Note: the PDK is modified. The flow below ran on ASAP7 with modified .lib files, in which the cells' delays, pin capacitances and power were randomly rescaled. The results are therefore not those of the original ASAP7. The other PDK files (.lef, .gds, wire RC) are unchanged.

--- src/rtl/uart_pkg.sv ---
// Shared UART definitions: receiver state encoding, default frame shape and
// the oversample tick divisor helper reused by the transmitter.
package uart_pkg;

  typedef enum logic [1:0] {
    RX_IDLE  = 2'd0,
    RX_START = 2'd1,
    RX_DATA  = 2'd2,
    RX_STOP  = 2'd3
  } rx_state_t;

  localparam int unsigned UART_OVERSAMPLE = 16;
  localparam int unsigned UART_DATA_BITS  = 8;

  function automatic int unsigned tick_div(input int unsigned clock_rate,
                                           input int unsigned baud_rate,
                                           input int unsigned oversample);
    return clock_rate / (baud_rate * oversample);
  endfunction

endpackage

--- src/rtl/uart_sample_tick.sv ---
// Oversample tick generator: one-clock tick every TICK_DIV clocks, forced
// back to zero (and silent) while restart is asserted.
module uart_sample_tick #(
  parameter int unsigned TICK_DIV = 1
) (
  input  logic clk,
  input  logic rst,
  input  logic restart,
  output logic tick
);

  localparam int unsigned CW = (TICK_DIV > 1) ? $clog2(TICK_DIV) : 1;

  logic [CW-1:0] cnt_q;

  assign tick = !restart && (cnt_q == CW'(TICK_DIV - 1));

  always_ff @(posedge clk or posedge rst) begin
    if (rst) begin
      cnt_q <= '0;
    end else if (restart || tick) begin
      cnt_q <= '0;
    end else begin
      cnt_q <= cnt_q + 1'b1;
    end
  end

endmodule

--- src/rtl/uart_rx.sv ---
// UART receiver: synchronises rx, recovers start/data/stop frames with an
// oversampling tick and presents bytes on a valid/ready port.
module uart_rx
  import uart_pkg::*;
#(
  parameter int unsigned CLOCK_RATE = 200_000_000,
  parameter int unsigned BAUD_RATE  = 9600,
  parameter int unsigned OVERSAMPLE = UART_OVERSAMPLE,
  parameter int unsigned DATA_BITS  = UART_DATA_BITS
) (
  input  logic                 clk,
  input  logic                 rst,
  input  logic                 rx,
  output logic [DATA_BITS-1:0] rx_data,
  output logic                 rx_valid,
  input  logic                 rx_ready,
  output logic                 frame_err,
  output logic                 overrun_err,
  output logic                 busy
);

  localparam int unsigned TICK_DIV = tick_div(CLOCK_RATE, BAUD_RATE, OVERSAMPLE);
  localparam int unsigned OS_W     = $clog2(OVERSAMPLE);
  localparam int unsigned IDX_W    = $clog2(DATA_BITS);

  if (TICK_DIV < 1) begin : g_chk_div
    $error("uart_rx: CLOCK_RATE too low for BAUD_RATE*OVERSAMPLE");
  end
  if ((OVERSAMPLE < 4) || (OVERSAMPLE % 2 != 0)) begin : g_chk_os
    $error("uart_rx: OVERSAMPLE must be even and at least 4");
  end
  if ((DATA_BITS < 5) || (DATA_BITS > 9)) begin : g_chk_db
    $error("uart_rx: DATA_BITS must be 5..9");
  end

  logic rx_meta, rx_s, rx_s_d;
  logic fall;

  always_ff @(posedge clk or posedge rst) begin
    if (rst) begin
      rx_meta <= 1'b1;
      rx_s    <= 1'b1;
      rx_s_d  <= 1'b1;
    end else begin
      rx_meta <= rx;
      rx_s    <= rx_meta;
      rx_s_d  <= rx_s;
    end
  end

  assign fall = rx_s_d && !rx_s;

  rx_state_t            state_q, state_d;
  logic [OS_W-1:0]      os_cnt_q, os_cnt_d;
  logic [IDX_W-1:0]     bit_idx_q, bit_idx_d;
  logic [DATA_BITS-1:0] shift_q, shift_d;
  logic [DATA_BITS-1:0] data_q, data_d;
  logic                 valid_q, valid_d;
  logic                 ferr_q, ferr_d;
  logic                 oerr_q, oerr_d;
  logic                 tick, tick_restart;

  // Holding the divider in reset through IDLE makes the first tick land a
  // fixed distance after the detected start edge.
  assign tick_restart = (state_q == RX_IDLE);

  uart_sample_tick #(
    .TICK_DIV(TICK_DIV)
  ) u_tick (
    .clk    (clk),
    .rst    (rst),
    .restart(tick_restart),
    .tick   (tick)
  );

  always_comb begin
    state_d   = state_q;
    os_cnt_d  = os_cnt_q;
    bit_idx_d = bit_idx_q;
    shift_d   = shift_q;
    data_d    = data_q;
    valid_d   = valid_q && !rx_ready;
    ferr_d    = 1'b0;
    oerr_d    = 1'b0;

    unique case (state_q)
      RX_IDLE: begin
        os_cnt_d = '0;
        if (fall) state_d = RX_START;
      end
      RX_START: begin
        if (tick) begin
          if (os_cnt_q == OS_W'(OVERSAMPLE / 2 - 1)) begin
            os_cnt_d  = '0;
            bit_idx_d = '0;
            state_d   = rx_s ? RX_IDLE : RX_DATA;
          end else begin
            os_cnt_d = os_cnt_q + 1'b1;
          end
        end
      end
      RX_DATA: begin
        if (tick) begin
          if (os_cnt_q == OS_W'(OVERSAMPLE - 1)) begin
            os_cnt_d = '0;
            // Shifting in at the MSB leaves the first (LSB) bit at index 0.
            shift_d  = {rx_s, shift_q[DATA_BITS-1:1]};
            if (bit_idx_q == IDX_W'(DATA_BITS - 1)) begin
              state_d = RX_STOP;
            end else begin
              bit_idx_d = bit_idx_q + 1'b1;
            end
          end else begin
            os_cnt_d = os_cnt_q + 1'b1;
          end
        end
      end
      RX_STOP: begin
        if (tick) begin
          if (os_cnt_q == OS_W'(OVERSAMPLE - 1)) begin
            os_cnt_d = '0;
            state_d  = RX_IDLE;
            if (rx_s) begin
              data_d  = shift_q;
              valid_d = 1'b1;
              oerr_d  = valid_q && !rx_ready;
            end else begin
              ferr_d = 1'b1;
            end
          end else begin
            os_cnt_d = os_cnt_q + 1'b1;
          end
        end
      end
      default: state_d = RX_IDLE;
    endcase
  end

  always_ff @(posedge clk or posedge rst) begin
    if (rst) begin
      state_q   <= RX_IDLE;
      os_cnt_q  <= '0;
      bit_idx_q <= '0;
      shift_q   <= '0;
      data_q    <= '0;
      valid_q   <= 1'b0;
      ferr_q    <= 1'b0;
      oerr_q    <= 1'b0;
    end else begin
      state_q   <= state_d;
      os_cnt_q  <= os_cnt_d;
      bit_idx_q <= bit_idx_d;
      shift_q   <= shift_d;
      data_q    <= data_d;
      valid_q   <= valid_d;
      ferr_q    <= ferr_d;
      oerr_q    <= oerr_d;
    end
  end

  assign rx_data     = data_q;
  assign rx_valid    = valid_q;
  assign frame_err   = ferr_q;
  assign overrun_err = oerr_q;
  assign busy        = (state_q != RX_IDLE);

endmodule
--- config.mk ---
export PLATFORM = asap7
export DESIGN_NAME = uart_rx
export DESIGN_NICKNAME = d
export VERILOG_FILES = /design/src/rtl/uart_pkg.sv /design/src/rtl/uart_sample_tick.sv /design/src/rtl/uart_rx.sv
export SDC_FILE = /design/constraint.sdc
export NUM_CORES = 1
export LEC_CHECK = 0
export BUFFER_PORTS_ARGS = -buffer_cell BUFx2_ASAP7_75t_R
export CAP_MARGIN = 10
export CORE_MARGIN = 1.5
export CORE_UTILIZATION = 60
export CORNER = TC
export DETAILED_ROUTE_END_ITERATION = 8
export PLACE_DENSITY_LB_ADDON = 0.05
export SLEW_MARGIN = 20
export SYNTH_ARGS = -nofsm -noshare
export SYNTH_HDL_FRONTEND = slang
export SYNTH_SLANG_ARGS = --single-unit
export TC_NLDM_LIB_FILES = /design/modified/asap7sc7p5t_AO_RVT_TT_nldm_211120.lib /design/modified/asap7sc7p5t_INVBUF_RVT_TT_nldm_220122.lib /design/modified/asap7sc7p5t_OA_RVT_TT_nldm_211120.lib /design/modified/asap7sc7p5t_SIMPLE_RVT_TT_nldm_211120.lib /design/modified/asap7sc7p5t_SEQ_RVT_TT_nldm_220123.lib
--- constraint.sdc ---
# times in ps, capacitances in fF
create_clock -name clk -period 460 [get_ports clk]
set_clock_uncertainty 20 [all_clocks]
set_input_delay 46 -clock clk [delete_from_list [all_inputs] [get_ports clk]]
set_output_delay 46 -clock clk [all_outputs]
set_load 1 [all_outputs]
--- asap7_excerpts/config.mk ---
# Some lines of asap7/config.mk
# The design's config.mk overrides what is set with ?=.
export DONT_USE_CELLS          = *x1p*_ASAP7* *xp*_ASAP7*
export DONT_USE_CELLS          += SDF* ICG*
export IO_PLACER_H             ?= M4
export IO_PLACER_V             ?= M5
export MIN_ROUTING_LAYER       ?= M2
export MIN_CLK_ROUTING_LAYER   ?= M4
export MAX_ROUTING_LAYER       ?= M7
--- asap7_excerpts/tech.lef ---
# Some lines of asap7/lef/asap7_tech_1x_201209.lef
LAYER M2
  TYPE ROUTING ;
  DIRECTION HORIZONTAL ;
  WIDTH 0.018 ;
  PITCH 0.045 0.036 ;
END M2
LAYER M3
  TYPE ROUTING ;
  DIRECTION VERTICAL ;
  PITCH 0.036 ;
  WIDTH 0.018 ;
END M3
LAYER M4
  TYPE ROUTING ;
  DIRECTION HORIZONTAL ;
  PITCH 0.048 ;
  WIDTH 0.024 ;
END M4
LAYER M5
  TYPE ROUTING ;
  DIRECTION VERTICAL ;
  PITCH 0.048 ;
  WIDTH 0.024 ;
END M5
LAYER M6
  TYPE ROUTING ;
  DIRECTION HORIZONTAL ;
  PITCH 0.064 ;
  WIDTH 0.032 ;
END M6
LAYER M7
  TYPE ROUTING ;
  DIRECTION VERTICAL ;
  PITCH 0.064 ;
  WIDTH 0.032 ;
  TYPE ROUTING ;
  DIRECTION VERTICAL ;
END M7
# Some lines of asap7/lef/asap7sc7p5t_28_R_1x_220121a.lef
SITE asap7sc7p5t
  CLASS CORE ;
  SIZE 0.054 BY 0.270 ;
END asap7sc7p5t
--- asap7_excerpts/setRC.tcl ---
# Some lines of asap7/setRC.tcl
# kohm/um and fF/um, for estimates until the routed wires are extracted.
set_layer_rc -layer M2 -resistance 4.62311E-02 -capacitance 1.84542E-01
set_layer_rc -layer M3 -resistance 3.63251E-02 -capacitance 1.53955E-01
set_layer_rc -layer M4 -resistance 2.03083E-02 -capacitance 1.89434E-01
set_layer_rc -layer M5 -resistance 1.93005E-02 -capacitance 1.71593E-01
set_layer_rc -layer M6 -resistance 1.18619E-02 -capacitance 1.76146E-01
set_layer_rc -layer M7 -resistance 1.25311E-02 -capacitance 1.47030E-01
set_wire_rc -signal -resistance 3.23151E-02 -capacitance 1.73323E-01
set_wire_rc -clock -resistance 5.13971E-02 -capacitance 1.44549E-01
--- asap7_excerpts/modified/cells.lib ---
/* Modified .lib (not the original ASAP7 values) */
/* An excerpt, not the whole library; the values are the modified ones that the flow read. Cells:
   for some kinds of gate, the type with the most instances after synthesis of run 1. Some cells of
   the worst setup path after layout of run 1 are included. Delay tables are given for some arcs of
   that path, cut to the rows and columns near its slews and loads. Where several tables fit an
   arc's edges, the slowest sets its delay; tables that set no delay on this path are left out.
   Further tables are examples, with their first few index points only. All files have the units and
   conditions of the first. Everything else is left out. */
/* /design/modified/asap7sc7p5t_AO_RVT_TT_nldm_211120.lib (modified) */
library (asap7sc7p5t_AO_RVT_TT_nldm_211120) {
  delay_model : table_lookup;
  capacitive_load_unit (1,ff);
  leakage_power_unit : "1pW";
  time_unit : "1ps";
  voltage_unit : "1V";
  input_threshold_pct_fall : 50;
  input_threshold_pct_rise : 50;
  nom_voltage : 0.7;
  output_threshold_pct_fall : 50;
  output_threshold_pct_rise : 50;
  slew_lower_threshold_pct_fall : 10;
  slew_lower_threshold_pct_rise : 10;
  slew_upper_threshold_pct_fall : 90;
  slew_upper_threshold_pct_rise : 90;
  lu_table_template (delay_template_7x7_x1) {
    variable_1 : input_net_transition;
    variable_2 : total_output_net_capacitance;
  }
  cell (AOI21x1_ASAP7_75t_R) {
    area : 0.11664;
    leakage_power () {
      value : 64.7491;
    }
    pin (Y) {
      direction : output;
      function : "(!A1 * !B) + (!A2 * !B)";
      timing () {
        related_pin : "A1";
        timing_sense : negative_unate;
        timing_type : combinational;
        cell_rise (delay_template_7x7_x1) {
          index_1 ("5, 10, 20");
          index_2 ("0.36, 0.72, 1.44");
          values ( \
            "7.40159, 8.78578, 11.4455", \
            "8.53137, 9.90243, 12.578", \
            "10.2171, 11.8676, 14.8409" \
          );
        }
      }
    }
    pin (A1) {
      direction : input;
      capacitance : 1.06802;
      rise_capacitance : 1.05488;
      fall_capacitance : 1.06802;
    }
    pin (A2) {
      direction : input;
      capacitance : 0.924757;
      rise_capacitance : 0.924757;
      fall_capacitance : 0.923966;
    }
    pin (B) {
      direction : input;
      capacitance : 1.089;
      rise_capacitance : 1.089;
      fall_capacitance : 1.0871;
    }
  }
}
/* /design/modified/asap7sc7p5t_INVBUF_RVT_TT_nldm_220122.lib (modified) */
library (asap7sc7p5t_INVBUF_RVT_TT_nldm_211120) {
  lu_table_template (delay_template_7x7_x1) {
    variable_1 : input_net_transition;
    variable_2 : total_output_net_capacitance;
  }
  cell (BUFx3_ASAP7_75t_R) {
    area : 0.08748;
    leakage_power () {
      value : 151.431;
    }
    pin (Y) {
      direction : output;
      function : "A";
      timing () {
        related_pin : "A";
        timing_sense : positive_unate;
        timing_type : combinational;
        cell_rise (delay_template_7x7_x1) {
          index_1 ("5, 10, 20");
          index_2 ("1.44, 2.88");
          values ( \
            "20.5501, 23.7756", \
            "22.9247, 26.1342", \
            "27.3351, 30.5126" \
          );
        }
      }
    }
    pin (A) {
      direction : input;
      capacitance : 0.654774;
      rise_capacitance : 0.654774;
      fall_capacitance : 0.654749;
    }
  }
  cell (INVx1_ASAP7_75t_R) {
    area : 0.04374;
    leakage_power () {
      value : 24.0446;
    }
    pin (Y) {
      direction : output;
      function : "!A";
      timing () {
        related_pin : "A";
        timing_sense : negative_unate;
        timing_type : combinational;
        cell_rise (delay_template_7x7_x1) {
          index_1 ("5, 10, 20");
          index_2 ("0.72, 1.44, 2.88");
          values ( \
            "6.69994, 9.54601, 15.1082", \
            "8.43838, 11.2674, 16.7935", \
            "11.2454, 14.8105, 20.5297" \
          );
        }
      }
    }
    pin (A) {
      direction : input;
      capacitance : 0.644725;
      rise_capacitance : 0.644725;
      fall_capacitance : 0.644433;
    }
  }
}
/* /design/modified/asap7sc7p5t_OA_RVT_TT_nldm_211120.lib (modified) */
library (asap7sc7p5t_OA_RVT_TT_nldm_211120) {
  lu_table_template (delay_template_7x7_x1) {
    variable_1 : input_net_transition;
    variable_2 : total_output_net_capacitance;
  }
  cell (OA21x2_ASAP7_75t_R) {
    area : 0.10206;
    leakage_power () {
      value : 99.5803;
    }
    pin (Y) {
      direction : output;
      function : "(A1 * B) + (A2 * B)";
      timing () {
        related_pin : "A1";
        timing_sense : positive_unate;
        timing_type : combinational;
        cell_rise (delay_template_7x7_x1) {
          index_1 ("5, 10, 20");
          index_2 ("1.44, 2.88, 5.76");
          values ( \
            "17.459, 20.5115, 25.8098", \
            "18.7178, 21.7683, 27.06", \
            "21.4578, 24.462, 29.763" \
          );
        }
      }
    }
    pin (A1) {
      direction : input;
      capacitance : 0.709996;
      rise_capacitance : 0.700346;
      fall_capacitance : 0.709996;
    }
    pin (A2) {
      direction : input;
      capacitance : 0.74866;
      rise_capacitance : 0.747423;
      fall_capacitance : 0.74866;
    }
    pin (B) {
      direction : input;
      capacitance : 0.732997;
      rise_capacitance : 0.732997;
      fall_capacitance : 0.723342;
    }
  }
}
/* /design/modified/asap7sc7p5t_SIMPLE_RVT_TT_nldm_211120.lib (modified) */
library (asap7sc7p5t_SIMPLE_RVT_TT_nldm_211120) {
  lu_table_template (delay_template_7x7_x1) {
    variable_1 : input_net_transition;
    variable_2 : total_output_net_capacitance;
  }
  power_lut_template (power_template_7x7_x1) {
    variable_1 : input_transition_time;
    variable_2 : total_output_net_capacitance;
  }
  cell (AND2x2_ASAP7_75t_R) {
    area : 0.08748;
    pin (Y) {
      direction : output;
      function : "(A * B)";
      timing () {
        related_pin : "B";
        timing_sense : positive_unate;
        timing_type : combinational;
        cell_rise (delay_template_7x7_x1) {
          index_1 ("10, 20");
          index_2 ("1.44, 2.88");
          values ( \
            "17.2544, 20.2109", \
            "19.7539, 22.6885" \
          );
        }
      }
    }
    pin (A) {
      direction : input;
      capacitance : 0.502659;
      rise_capacitance : 0.502659;
      fall_capacitance : 0.488907;
    }
    pin (B) {
      direction : input;
      capacitance : 0.547375;
      rise_capacitance : 0.547066;
      fall_capacitance : 0.547375;
    }
  }
  cell (AND4x1_ASAP7_75t_R) {
    area : 0.10206;
    leakage_power () {
      value : 62.6469;
    }
    pin (Y) {
      direction : output;
      function : "(A * B * C * D)";
      internal_power () {
        related_pin : "D";
        rise_power (power_template_7x7_x1) {
          index_1 ("5, 10, 20");
          index_2 ("0.72, 1.44");
          values ( \
            "0.0545123, 0.0564424", \
            "0.05279, 0.0546662", \
            "0.0504892, 0.0522816" \
          );
        }
      }
    }
    pin (A) {
      direction : input;
      capacitance : 0.618405;
      rise_capacitance : 0.617202;
      fall_capacitance : 0.618405;
    }
    pin (B) {
      direction : input;
      capacitance : 0.574622;
      rise_capacitance : 0.574622;
      fall_capacitance : 0.562816;
    }
    pin (C) {
      direction : input;
      capacitance : 0.571276;
      rise_capacitance : 0.571276;
      fall_capacitance : 0.557534;
    }
    pin (D) {
      direction : input;
      capacitance : 0.59049;
      rise_capacitance : 0.59049;
      fall_capacitance : 0.576994;
    }
  }
  cell (NAND2x1_ASAP7_75t_R) {
    area : 0.08748;
    leakage_power () {
      value : 44.7054;
    }
    pin (Y) {
      direction : output;
      function : "(!A) + (!B)";
      timing () {
        related_pin : "A";
        timing_sense : negative_unate;
        timing_type : combinational;
        cell_rise (delay_template_7x7_x1) {
          index_1 ("5, 10");
          index_2 ("0.72, 1.44");
          values ( \
            "14.2166, 18.2776", \
            "16.5667, 20.761" \
          );
        }
      }
      internal_power () {
        related_pin : "B";
        rise_power (power_template_7x7_x1) {
          index_1 ("5, 10");
          index_2 ("0.72, 1.44");
          values ( \
            "0.162872, 0.169351", \
            "0.156464, 0.16154" \
          );
        }
      }
    }
    pin (A) {
      direction : input;
      capacitance : 0.990183;
      rise_capacitance : 0.990183;
      fall_capacitance : 0.953971;
    }
    pin (B) {
      direction : input;
      capacitance : 0.990331;
      rise_capacitance : 0.988843;
      fall_capacitance : 0.990331;
    }
  }
  cell (NOR2x1_ASAP7_75t_R) {
    area : 0.08748;
    leakage_power () {
      value : 36.9283;
    }
    pin (Y) {
      direction : output;
      function : "(!A * !B)";
      timing () {
        related_pin : "A";
        timing_sense : negative_unate;
        timing_type : combinational;
        cell_rise (delay_template_7x7_x1) {
          index_1 ("5, 10");
          index_2 ("0.72, 1.44, 2.88");
          values ( \
            "13.3894, 17.437, 25.4109", \
            "15.5586, 19.6382, 27.6535" \
          );
        }
      }
    }
    pin (A) {
      direction : input;
      capacitance : 1.19162;
      rise_capacitance : 1.14685;
      fall_capacitance : 1.19162;
    }
    pin (B) {
      direction : input;
      capacitance : 1.21044;
      rise_capacitance : 1.21044;
      fall_capacitance : 1.2075;
    }
  }
  cell (OR3x1_ASAP7_75t_R) {
    area : 0.08748;
    pin (Y) {
      direction : output;
      function : "(A) + (B) + (C)";
      timing () {
        related_pin : "C";
        timing_sense : positive_unate;
        timing_type : combinational;
        cell_fall (delay_template_7x7_x1) {
          index_1 ("40, 80");
          index_2 ("1.44, 2.88");
          values ( \
            "51.1752, 59.1108", \
            "58.4034, 66.6145" \
          );
        }
      }
    }
    pin (A) {
      direction : input;
      capacitance : 0.514613;
      rise_capacitance : 0.514613;
      fall_capacitance : 0.512788;
    }
    pin (B) {
      direction : input;
      capacitance : 0.481164;
      rise_capacitance : 0.471316;
      fall_capacitance : 0.481164;
    }
    pin (C) {
      direction : input;
      capacitance : 0.481413;
      rise_capacitance : 0.470647;
      fall_capacitance : 0.481413;
    }
  }
  cell (OR4x1_ASAP7_75t_R) {
    area : 0.10206;
    leakage_power () {
      value : 38.1956;
    }
    pin (Y) {
      direction : output;
      function : "(A) + (B) + (C) + (D)";
    }
    pin (A) {
      direction : input;
      capacitance : 0.518672;
      rise_capacitance : 0.518672;
      fall_capacitance : 0.515473;
    }
    pin (B) {
      direction : input;
      capacitance : 0.480114;
      rise_capacitance : 0.470734;
      fall_capacitance : 0.480114;
    }
    pin (C) {
      direction : input;
      capacitance : 0.476566;
      rise_capacitance : 0.467215;
      fall_capacitance : 0.476566;
    }
    pin (D) {
      direction : input;
      capacitance : 0.493492;
      rise_capacitance : 0.482669;
      fall_capacitance : 0.493492;
    }
  }
  cell (TIEHIx1_ASAP7_75t_R) {
    area : 0.04374;
    leakage_power () {
      value : 0.622551;
    }
    pin (H) {
      direction : output;
      function : "1";
    }
  }
  cell (XNOR2x1_ASAP7_75t_R) {
    area : 0.17496;
    pin (Y) {
      direction : output;
      function : "(A * B) + (!A * !B)";
      timing () {
        related_pin : "B";
        timing_sense : negative_unate;
        timing_type : combinational;
        when : "!A";
        cell_rise (delay_template_7x7_x1) {
          index_1 ("10, 20, 40");
          index_2 ("0.72, 1.44");
          values ( \
            "12.9982, 16.304", \
            "15.7897, 19.3215", \
            "19.8265, 24.0213" \
          );
        }
      }
    }
    pin (A) {
      direction : input;
      capacitance : 1.62593;
      rise_capacitance : 1.59041;
      fall_capacitance : 1.62593;
    }
    pin (B) {
      direction : input;
      capacitance : 1.62249;
      rise_capacitance : 1.61082;
      fall_capacitance : 1.62249;
    }
  }
  cell (XNOR2x2_ASAP7_75t_R) {
    area : 0.16038;
    leakage_power () {
      value : 85.1533;
    }
    pin (Y) {
      direction : output;
      function : "(A * B) + (!A * !B)";
    }
    pin (A) {
      direction : input;
      capacitance : 1.04074;
      rise_capacitance : 1.03618;
      fall_capacitance : 1.04074;
    }
    pin (B) {
      direction : input;
      capacitance : 1.00617;
      rise_capacitance : 1.00617;
      fall_capacitance : 0.894274;
    }
  }
}
/* /design/modified/asap7sc7p5t_SEQ_RVT_TT_nldm_220123.lib (modified) */
library (asap7sc7p5t_SEQ_RVT_TT_nldm_220123) {
  lu_table_template (delay_template_7x7) {
    variable_1 : input_net_transition;
    variable_2 : total_output_net_capacitance;
  }
  power_lut_template (passive_power_template_7x1) {
    variable_1 : input_transition_time;
  }
  cell (DFFASRHQNx1_ASAP7_75t_R) {
    area : 0.37908;
    leakage_power () {
      value : 121.193;
    }
    pin (QN) {
      direction : output;
      function : "IQN";
      timing () {
        related_pin : "CLK";
        timing_sense : non_unate;
        timing_type : rising_edge;
        cell_fall (delay_template_7x7) {
          index_1 ("40, 80");
          index_2 ("2.88, 5.76");
          values ( \
            "78.7536, 92.3235", \
            "87.0566, 100.63" \
          );
        }
      }
    }
    pin (CLK) {
      direction : input;
      capacitance : 0.462899;
      rise_capacitance : 0.462899;
      fall_capacitance : 0.461096;
      internal_power () {
        when : "(!D * !RESETN * !SETN * !QN)";
        rise_power (passive_power_template_7x1) {
          index_1 ("5, 10, 20");
          values ( \
            "0.240313, 0.237697, 0.233305" \
          );
        }
      }
    }
    pin (D) {
      direction : input;
      capacitance : 0.561679;
      rise_capacitance : 0.561679;
      fall_capacitance : 0.558755;
    }
    pin (RESETN) {
      direction : input;
      capacitance : 0.73979;
      rise_capacitance : 0.73979;
      fall_capacitance : 0.737324;
    }
    pin (SETN) {
      direction : input;
      capacitance : 1.07945;
      rise_capacitance : 1.07724;
      fall_capacitance : 1.07945;
    }
    ff (IQN,IQNN) {
      clear : "!SETN";
      clocked_on : "CLK";
      next_state : "!D";
      preset : "!RESETN";
    }
  }
}
Results with the modified .lib:
Yosys cells after proc, flatten, opt, wreduce, memory -nomap -nowiden --
Cells that the tools add are included. Widths: inputs -> output; s select.
Operators by class: add/subtract/negate cells 3, multiply operators 0, div/mod/pow operators 0, $lt $le $gt $ge 0, equality and inequality tests 17, shifts and indexed selects 0, mux-type cells 34, bitwise gates (word level) 0, reductions and logical operators 16
Operators by type and width (count):
- $mux 2 | 9
- $mux 4 | 4
- $mux 3 | 5
- $mux 1 | 12
- $ne 2x2->1 const B | 6
- $pmux 4 s3 | 1
- $add 11x1->11 const B | 1
- $eq 11x11->1 const B | 1
- $mux 11 | 1
- $ne 2x1->1 const B | 4
- $pmux 2 s4 | 1
- $reduce_and 8->1 | 1
- $pmux 3 s2 | 1
- $reduce_and 6->1 | 1
- $add 4x1->4 const B | 1
- $eq 2x2->1 const B | 2
- $eq 4x3->1 const B | 1
- $eq 4x4->1 const B | 1
- $reduce_and 4->1 | 1
- $reduce_bool 2->1 | 2
- $add 3x1->3 const B | 1
- $eq 3x3->1 const B | 1
- $logic_and 1x1->1 | 3
- $logic_not 1->1 | 3
- 6 further kinds | 6
Word-level totals: register bits 42, latch bits 0, bits in writable memories 0, bits in read-only memories 0, output and inout bits 12, memories kept 0

Depth between registers and ports, before layout --
Gate-level depths: netlist of run 1.
word-level depth 6, depth in mapped cells 7, depth with buffers taken out 5

By module --
A second synthesis of run 1 with hierarchy kept.
Second synthesis, totals: cell total of the unflattened synthesis 193, area, all modules 29.787 µm²
By module, submodules not included:
- uart_rx | times used 1, cells each 138, area each 21.593 µm², sequential area each 11.751 µm²
- uart_sample_tick | times used 1, cells each 55, area each 8.194 µm², sequential area each 4.170 µm²

Worst setup path after synthesis of run 1 --
Ideal clock, no wire load.
path type register -> register, from reg u_tick.cnt_q[0], to reg u_tick.cnt_q[10], arrival 319.4 ps, slack 101.8 ps, cell stages (with the launch flop) 6, buffers on the path 0, period minus slack after synthesis 358.2 ps, cell sequence DFFASRHQNx1 OR5x1 OR4x1 OR3x1 XNOR2x1 AND2x2
On the way: cells in the longest elaborated chain, start to end 4, elaborated cells between the ends (all ways) 5
Ends and longest elaborated chain:
- from (decl) | line uart_sample_tick.sv:14 | logic [CW-1:0] cnt_q;
- from (signal assigned) | line uart_sample_tick.sv:24 | cnt_q <= cnt_q + 1'b1;
- branches (longest 3 deep; another with $add 11x1->11)
- $mux 11 * | line uart_sample_tick.sv:21 | end else if (restart || tick) begin
Every way passes the cells marked *. A chain may end at the register's enable or synchronous reset.

Worst setup path after layout of run 1 --
Same ends and word-level chain as after synthesis.

The excerpt's cells in the synthesized netlist of run 1 --
Cells by type:
- DFFASRHQNx1 | count 42, total area 15.921 µm²
- INVx1 | count 26, total area 1.137 µm²
- AND4x1 | count 17, total area 1.735 µm²
- NAND2x1 | count 17, total area 1.487 µm²
- OA21x2 | count 10, total area 1.021 µm²
- AND2x2 | count 10, total area 0.875 µm²
- AOI21x1 | count 9, total area 1.050 µm²
- OR4x1 | count 5, total area 0.510 µm²
- OR3x1 | count 5, total area 0.437 µm²
- BUFx3 | count 4, total area 0.350 µm²
- XNOR2x2 | count 3, total area 0.481 µm²
- NOR2x1 | count 3, total area 0.262 µm²
- XNOR2x1 | count 1, total area 0.175 µm²
- TIEHIx1 | count 1, total area 0.044 µm²
- other types (15) | count 46, total area 4.841 µm²
- all cells | count 199, total area 30.326 µm²

Cell delays on the worst setup path of the routed design of run 1 --
Loads are pin plus wire capacitance. Wire resistance can move a delay away from a plain table lookup.
Launch: path type register -> register, launch clock arrival 74.0 ps
Arc by arc:
- DFFASRHQNx1 | pins CLK to QN, transitions rise to fall, wire delay to the input 0.0 ps, slew at the input 48.2 ps, load capacitance 5.64 fF, cell delay 93.1 ps, arrival at the output 167.1 ps
- OR5x1 | pins C to Y, transitions fall to fall, wire delay to the input 0.5 ps, slew at the input 58.0 ps, load capacitance 3.26 fF, cell delay 88.2 ps, arrival at the output 255.9 ps
- OR4x1 | pins D to Y, transitions fall to fall, wire delay to the input 0.3 ps, slew at the input 47.0 ps, load capacitance 2.97 fF, cell delay 72.9 ps, arrival at the output 329.0 ps
- OR3x1 | pins C to Y, transitions fall to fall, wire delay to the input 0.3 ps, slew at the input 40.3 ps, load capacitance 2.30 fF, cell delay 55.9 ps, arrival at the output 385.2 ps
- XNOR2x1 | pins B to Y, transitions fall to rise, wire delay to the input 0.1 ps, slew at the input 31.1 ps, load capacitance 0.60 fF, cell delay 17.4 ps, arrival at the output 402.7 ps
- AND2x2 | pins B to Y, transitions rise to rise, wire delay to the input 0.0 ps, slew at the input 19.1 ps, load capacitance 0.64 fF, cell delay 17.9 ps, arrival at the output 420.6 ps
End of the path: arrival 420.6 ps, required time 499.7 ps, slack 79.1 ps

Results with the modified .lib:
==> results of run 1 <==
-- state kept, by name (all words and copies together), names as in the netlist --
register      flops
state_q           2
overrun_err       1
frame_err         1
rx_data           8
rx_valid          1
bit_idx_q         3
rx_s              1
os_cnt_q          4
rx_s_d            1
u_tick.cnt_q     11
shift_q           8
rx_meta           1
-- what timing repair did --
| item | 4_1_cts | 5_1_grt |
|---|---|---|
| setup buffers | 0 | 0 |
| hold buffers | 6 | 0 |
| hold endpoints to repair | 18 | 0 |
-- per-stage QoR --
stage / power, µW / cell area, µm² / setup slack (ps) / utilization, % / hold WS [ps]
2_1_floorplan: 105 / 32.1 / 102 / - / 15.5
3_3_place_gp: 110 / 34.2 / 93.8 / 71.7 / 27.3
3_5_place_dp: 110 / 34.2 / 90.7 / 71.7 / 27.6
4_1_cts: 163 / 35.5 / 80.5 / 74.4 / 2.85
5_1_grt: 169 / 35.5 / 68.8 / 74.4 / 6.40
6_report: 163 / 35.5 / 79.1 / 74.4 / 8.98
-- where the power goes --
| part | switching, µW | leakage (µW) | internal (µW) |
|---|---|---|---|
| clock | 35.1 | 0.000704 | 18.9 |
| sequential | 9.56 | 0.00258 | 66.2 |
| combinational | 21.2 | 0.0103 | 12.1 |
| total | 65.9 | 0.0136 | 97.1 |
-- logic make-up after synthesis --
| group | after synthesis | synth area share (%) |
|---|---|---|
| XOR/XNOR | 5 | 2.69 |
| AO/OA/AOI/OAI | 32 | 12.1 |
| other | 1 | 0.144 |
| AND/OR/NAND/NOR | 84 | 26.2 |
| flip-flops | 42 | 52.5 |
| buffers and inverters | 35 | 6.35 |
-- worst reg2reg max path: stages, from the launching register on --
cell and delay, ps:
DFFASRHQNx1 93, OR5x1 89, OR4x1 73, OR3x1 56, XNOR2x1 17, AND2x2 18
-- final timing paths --
check / startpoint / endpoint / slack [ps] / cells past startpoint
worst max-delay path: u_tick.cnt_q[0]$_DFF_PP0_ / u_tick.cnt_q[10]$_DFF_PP0_ / 79 / 5
worst min-delay path: rx_ready / overrun_err$_DFF_PP0_ / 9 / 5
worst max register to register: u_tick.cnt_q[0]$_DFF_PP0_ / u_tick.cnt_q[10]$_DFF_PP0_ / 79 / 5
worst min register to register: rx_meta$_DFF_PP1_ / rx_s$_DFF_PP1_ / 26 / 1
max in group asynchronous: rst / u_tick.cnt_q[8]$_DFF_PP0_ / 293 / 4
min in group asynchronous: rst / shift_q[1]$_DFFE_PP0P_ / 11 / 3
-- cell type report --
class	instances	area, µm²
Clock inverter	1	0.0875
Timing Repair Buffer	25	1.88
Tap cell	50	1.46
Sequential cell	42	15.9
Fill cell	249	12.2
Multi-Input combinational cell	121	12.4
Clock buffer	7	0.744
Inverter	26	1.14
Tie cell	42	1.84
-- Yosys cell counts (all sizes together) --
master and count:
AND2 10, AND3 17, TIEHI 1, OR4 5, XOR2 1, NOR3 1, OR3 5, INV 26
OA21 10, XNOR2 4, OR5 1, DFFASRHQN 42, AOI21 9, OR2 4, AO221 2, AND5 1
NOR2 3, AO21 4, AOI211 2, BUF 9, OAI21 4, NAND2 19, AOI22 1, AND4 18
-- layer usage --
layer	track usage [%]	wire, µm
M7	0	0
M6	0	0
M5	1.75	12
M4	1.65	37
M3	13.7	252
M2	13.5	181
==> impl_metrics.ini, run 1 <==
[sta]
finalHoldViolCount = 0
finalCriticalPeriod_ps = 381
grt_setup_unrepaired = false
slew_headroom_pct = 44.7
setup-tns-final_ps = 0
min_period_over_period_pct = 82.8
max_freq_mhz = 2630
report.final.slew_viol_count = 0
finalSetupViolCount = 0
tightest_slew_ps = 177

[global_routing]
grt.total_usage_pct = 6.33
grt_pass1_wl_um = 837
grt_pass1_vias = 1872
grt_max_degree = 21
grt_overflow_total = 0

[cells_and_area]
drive_gt1_share_pct = 24.2
diodes = 0
final_cells = 314
area_growth_pct = 17.1
final_nets = 267
layout_common_cells = DFFASRHQNx1, TIEHIx1, INVx1, BUFx2

[synth]
avgSynthCellArea_um2 = 0.152
ys_ff_latch = 42
synth.area.top_cells = DFFASRHQNx1, AND4x1, AND3x1
netlist_instances = 199
synth.top_cell.area_share_pct = 52.5
syn_area_um2 = 30.3
yosysSeqAreaShare_pct = 52.5
yosys_warnings = 1
yosys.area.top_type = DFFASRHQNx1
synth_cell_types = 29

[die]
die_x_um = 10.1
core_um2 = 47.7
start_util_pct = 63.5
io_pins = 16
die_h_um = 10.1
die-area_um2 = 102
placementRows = 25

[place]
port_buffers = 15
place.gp.congestion = 0.538
place_hpwl_um = 351
dp_cells = 300

[detailed_routing]
drt_first_iter_violations = 34
viasPerCell = 6.29
via_count = 1975
dr.pass1.iters = 4
detail_route.wl_per_cell_um = 1.54
drc = 0
postRouteAntennaNets = 0
drt-total-wl_um = 484

[run_status]
status = finished, final reports clean

[critical_path]
cp_num_buf_inv = 0
path_cells = OR5x1, OR4x1, OR3x1, XNOR2x1, AND2x2
start_kind = flip-flop
end_kind = flip-flop
slowest_stage = DFFASRHQNx1
cp_max_fo = 6
path_class = flip-flop to flip-flop
critPathMaxStageDelay_ps = 93
cp_data_required_time_ps = 500
crit_family = simple AND/OR/NAND/NOR gates
arrival_ps = 421

[clocking]
cts_buffers = 5
cts_resized = 0
root_buffer = BUFx2
clock_latency_ps = 76
clock_sinks = 42
h-tree-depth = 2
clock_path_buffers = 2
cts_tree = done
path_clk_slew_ps = 52

[hold_path]
hp-class = input port to flip-flop

[pwr]
powerDensity_mw_per_mm2 = 4590
peakVddDrop_uv = 1300
leakage_uw = 0.0136

[job]
drv_cap = 0
Note: power is estimated with default switching activity, not from simulation.
==> run 2, diff against run 1 <==
- clock period: 460 -> 370 ps (I/O delays scaled with it)
Results with the modified .lib:
==> run 2 against run 1 <==
Register-to-register slack worse by 63 ps. Sequential power is 21% higher. Largest power group unchanged. Power rose by 17%. Sequential cell count did not move.
==> impl_metrics.ini, run 2 (synthesized netlist as in run 1, its figures left out) <==
[clocking]
cts_tree = done
root_buffer = BUFx2
h-tree-depth = 2
clock_latency_ps = 73
cts_buffers = 5
clock_path_buffers = 2
cts_hold_buf = 7
cts_resized = 0
cts_setup_buffers = 0
path_clk_slew_ps = 45
clock_sinks = 42

[run_status]
status = finished, final reports clean

[die]
die_h_um = 10.1
die-area_um2 = 102
start_util_pct = 63.5
core_um2 = 47.7
io_pins = 16
die_x_um = 10.1
placementRows = 25

[place]
place.gp.congestion = 0.527
dp_cells = 306
place_hpwl_um = 353
detailedPlace.worstSlack_ps = 25.3
port_buffers = 15

[critical_path]
arrival_ps = 392
end_kind = flip-flop
path_cells = BUFx3, OR2x2, NOR2x1, AND4x1, NAND2x1, OA21x2
slowest_stage = DFFASRHQNx1
critPathMaxStageDelay_ps = 76
cp_data_required_time_ps = 408
start_kind = flip-flop
path_class = flip-flop to flip-flop
cp_max_fo = 18

[sta]
finalHoldViolCount = 0
tightest_slew_ps = 136
grt_setup_unrepaired = false
slew_headroom_pct = 57.5
setup-tns-final_ps = 0
whs_ps = 2.19
min_period_over_period_pct = 95.6
report.final.slew_viol_count = 0
finalSetupViolCount = 0
max_freq_mhz = 2830
layout_setup_ws_ps = 16.2
finalCriticalPeriod_ps = 354

[cells_and_area]
final_nets = 274
final_cells = 320
drive_gt1_share_pct = 25.9
nFillCells = 266
largest_reg_flops = 11
layout_common_cells = DFFASRHQNx1, TIEHIx1, BUFx2
max_flop_register = u_tick.cnt_q
diodes = 0
area_growth_pct = 18.0

[global_routing]
grt_max_degree = 19
grt_pass1_wl_um = 831
grt_overflow_total = 0
grt.total_usage_pct = 6.26
grt_pass1_vias = 1877

[pwr]
power_switching_uw = 78.2
power_frac_comb_pct = 25.4
power_uw = 191
peakVddDrop_uv = 1910
powerDensity_mw_per_mm2 = 5350
clkPwrFrac_pct = 26.8
power_frac_seq_pct = 47.8
swShare_pct = 40.9
power.internal_uw = 113
leakage_uw = 0.0139

[detailed_routing]
drt_first_iter_violations = 69
via_count = 1970
dr.pass1.iters = 3
detail_route.wl_per_cell_um = 1.50
postRouteAntennaNets = 0
drc = 0
drt-total-wl_um = 480
viasPerCell = 6.16

[hold_path]
hp-class = input port to flip-flop

[job]
drv_cap = 0
-- run 2: per-layer routing --
metal	up-vias	wire length, µm	part of all wire, %	GRT usage (%)
M1	772	-	-	-
M2	1081	188	39	13.8
M3	104	244	51	13.0
M4	13	34	7.1	1.77
M5	0	12	2.5	1.79
M6	0	0	0	0
M7	-	0	0	0
-- run 2: final timing paths --
kind                                        start                        to  slack, ps  depth (start not counted)
max in group asynchronous                     rst  bit_idx_q[0]$_DFFE_PP0P_        209                          5
setup / recovery           state_q[1]$_DFFE_PP0P_    rx_data[2]$_DFFE_PP0P_         16                          6
min in group asynchronous                     rst    shift_q[1]$_DFFE_PP0P_         18                          4
hold / removal                           rx_ready     overrun_err$_DFF_PP0_          2                          5
setup reg to reg           state_q[1]$_DFFE_PP0P_    rx_data[2]$_DFFE_PP0P_         16                          6
hold reg to reg                 rx_meta$_DFF_PP1_            rx_s$_DFF_PP1_         27                          1
-- run 2: critical path, delay by kind of cell, from the launching register on --
kind                   cells  cell delay (ps)
flip-flops                 1               76
AND/OR/NAND/NOR            4              166
AO/OA/AOI/OAI              1               23
buffers and inverters      1               47
-- run 2: area by class of cell --
class / count / area (µm²) / share of cell area (%)
sequential: 42 / 15.9 / 44.5
multi-input combinational: 121 / 12.4 / 34.8
timing repair buffer: 32 / 2.48 / 6.93
tie: 42 / 1.84 / 5.13
tap: 50 / 1.46 / 4.07
inverter: 26 / 1.14 / 3.18
clock buffer: 7 / 0.510 / 1.43
-- run 2: power groups by stage --
stage / Clock (µW) / Sequential [µW] / Combinational [µW]
4_1_cts: 51.7 / 91.2 / 48.6
2_1_floorplan: 0 / 95.8 / 35.3
6_report: 51.3 / 91.4 / 48.7
5_1_grt: 55.6 / 92.1 / 51.8
3_5_place_dp: 0 / 94.2 / 47.5
3_3_place_gp: 0 / 94.1 / 47.2
-- run 2: stage by stage --
stage	utilization, %	instance area [µm²]
floorplan	-	32.1
global placement	72.8	34.8
detailed placement	72.8	34.8
CTS	74.9	35.8
global route	74.9	35.8
finish	74.9	35.8
==> run 3, diff against run 2 <==
- clock period: 370 -> 340 ps (I/O delays scaled with it)
Results with the modified .lib:
==> run 3 against run 2 <==
Power is 16% higher. Clock power is 22% higher. Cell count is 2.8% higher. Setup slack worse by 7.9 ps. Hold slack better by 2.5 ps. Die area stayed put. Register-to-register slack worse by 8 ps. Clock-buffer cell count is 1 lower. First-iteration DRC count is 33% lower. Critical path depth is 1 lower. Maximum frequency is 6.7% higher. Critical endpoint is now u_tick.cnt_q[10]$_DFF_PP0_. Largest power group unchanged. Highest routed layer unchanged.
==> impl_metrics.ini, run 3 (synthesized netlist as in run 1, its figures left out) <==
[die]
die-area_um2 = 102
die_x_um = 10.1
core_um2 = 47.7
placementRows = 25
start_util_pct = 63.5
die_h_um = 10.1
io_pins = 16

[sta]
slew_headroom_pct = 52.7
tightest_slew_ps = 151
finalHoldViolCount = 0
finalSetupViolCount = 0
finalCriticalPeriod_ps = 332
report.final.slew_viol_count = 0
max_freq_mhz = 3010
layout_setup_ws_ps = 8.30
min_period_over_period_pct = 97.6
grt_setup_unrepaired = false

[cells_and_area]
drive_gt1_share_pct = 28.3
layout_common_cells = DFFASRHQNx1, TIEHIx1, BUFx2
final_nets = 283
nFillCells = 237
area_growth_pct = 21.1
largest_reg_flops = 11
multiInputGateArea_um2 = 12.4
diodes = 0
max_flop_register = u_tick.cnt_q
final-seq-area_um2 = 15.9
utilization_pct = 76.9

[global_routing]
grt_pass1_vias = 1923
grt_pass1_wl_um = 850
grt.total_usage_pct = 6.40
grt_overflow_total = 0
grt_max_degree = 19

[hold_path]
hp-class = input port to flip-flop
worstHoldStart = rx_ready
hold_path_end = rx_valid$_DFF_PP0_
holdPathStages = 5

[clocking]
clock_latency_ps = 75
root_buffer = BUFx2
clock_sinks = 42
path_clk_slew_ps = 48
cts_tree = done
cts_buffers = 5
clock_path_buffers = 2
h-tree-depth = 2

[pwr]
leakage_uw = 0.0154
powerDensity_mw_per_mm2 = 6040
peakVddDrop_uv = 2180

[critical_path]
crit_family = simple AND/OR/NAND/NOR gates
path_class = flip-flop to flip-flop
end_kind = flip-flop
reg2reg_setup_slack_ps = 8
cp_num_buf_inv = 0
r2r-start = u_tick.cnt_q[2]$_DFF_PP0_
arrival_ps = 371
slowest_stage = OR5x1
cp_data_required_time_ps = 379
start_kind = flip-flop
critPathMaxStageDelay_ps = 72
cp_max_fo = 4
r2r_cells = 5
reg2reg_to = u_tick.cnt_q[10]$_DFF_PP0_
path_cells = OR5x1, OR4x1, OR3x1, XNOR2x1, AND2x2

[detailed_routing]
detail_route.wl_per_cell_um = 1.49
viasPerCell = 6.32
drt-total-wl_um = 489
via_count = 2080
drt_first_iter_violations = 46
postRouteAntennaNets = 0
dr.pass1.iters = 3
drc = 0

[job]
drv_cap = 0

[run_status]
status = finished, final reports clean

[place]
place_hpwl_um = 370
port_buffers = 15
detailedPlace.worstSlack_ps = 13.6
place.gp.congestion = 0.521
==> run 3: metrics by stage <==
step | hold slack, ps | instances | setup TNS [ps] | instance area [µm²] | total power [µW]
floorplan | 3.52 | 240 | -47.2 | 32.3 | 144
global placement | 24.8 | 313 | 0 | 35.4 | 157
detailed placement | 24.8 | 313 | 0 | 35.4 | 159
CTS | 2.48 | 328 | 0 | 36.6 | 219
global route | 3.41 | 329 | 0 | 36.7 | 229
finish | 4.69 | 329 | 0 | 36.7 | 222
==> run 3: worst register-to-register path: cells and delay by family, from the launching register on <==
kind | cells | stage delay (ps)
xor gates and xnor gates | 1 | 18
DFF | 1 | 70
and+or+nand+nor | 4 | 209
==> run 3: repair_timing <==
item | CTS | global route
setup buffers | 0 | 1
hold buffers | 8 | 0
hold endpoints to repair | 17 | 0
resized for setup | 0 | 0
setup endpoints to repair | 0 | 1
==> run 3: area by class of cell <==
type | instances | share of cell area, %
Sequential cell | 42 | 43.4
Multi-Input combinational cell | 121 | 33.9
Timing Repair Buffer | 41 | 9.02
Tie cell | 42 | 5.00
Tap cell | 50 | 3.97
Inverter | 26 | 3.10
Clock buffer | 6 | 1.47
Clock inverter | 1 | 0.199
==> run 3: worst max path at each step <==
| stage | startpoint | endpoint | slack, ps | cells after the start |
|---|---|---|---|---|
| after global placement | u_tick.cnt_q[0]$_DFF_PP0_ | u_tick.cnt_q[10]$_DFF_PP0_ | 18 | 5 |
| after floorplan | u_tick.cnt_q[0]$_DFF_PP0_ | u_tick.cnt_q[10]$_DFF_PP0_ | -13 | 5 |
| after CTS | u_tick.cnt_q[0]$_DFF_PP0_ | u_tick.cnt_q[10]$_DFF_PP0_ | 3 | 5 |
| after detailed placement | u_tick.cnt_q[0]$_DFF_PP0_ | u_tick.cnt_q[10]$_DFF_PP0_ | 14 | 5 |
| after global routing | state_q[0]$_DFFE_PP0P_ | rx_data[5]$_DFFE_PP0P_ | 0.4 | 7 |
| final | u_tick.cnt_q[2]$_DFF_PP0_ | u_tick.cnt_q[10]$_DFF_PP0_ | 8 | 5 |
==> run 3: routing by layer <==
layer	up-vias	track usage (%)	wire [µm]	part of all wire, %
M7	-	0	0	0
M3	130	12.8	246	50
M4	7	2.22	48	9.8
M6	0	0	0	0
M1	789	-	-	-
M2	1154	15.0	190	39
M5	0	1.08	4	0.82
==> run 3: power breakdown <==
part | switching [µW] | internal, µW | total, µW | leakage, µW
Combinational | 39.7 | 24.4 | 64.1 | 0.0123
Sequential | 5.56 | 89.5 | 95.1 | 0.00258
Clock | 45.2 | 17.3 | 62.5 | 0.000465
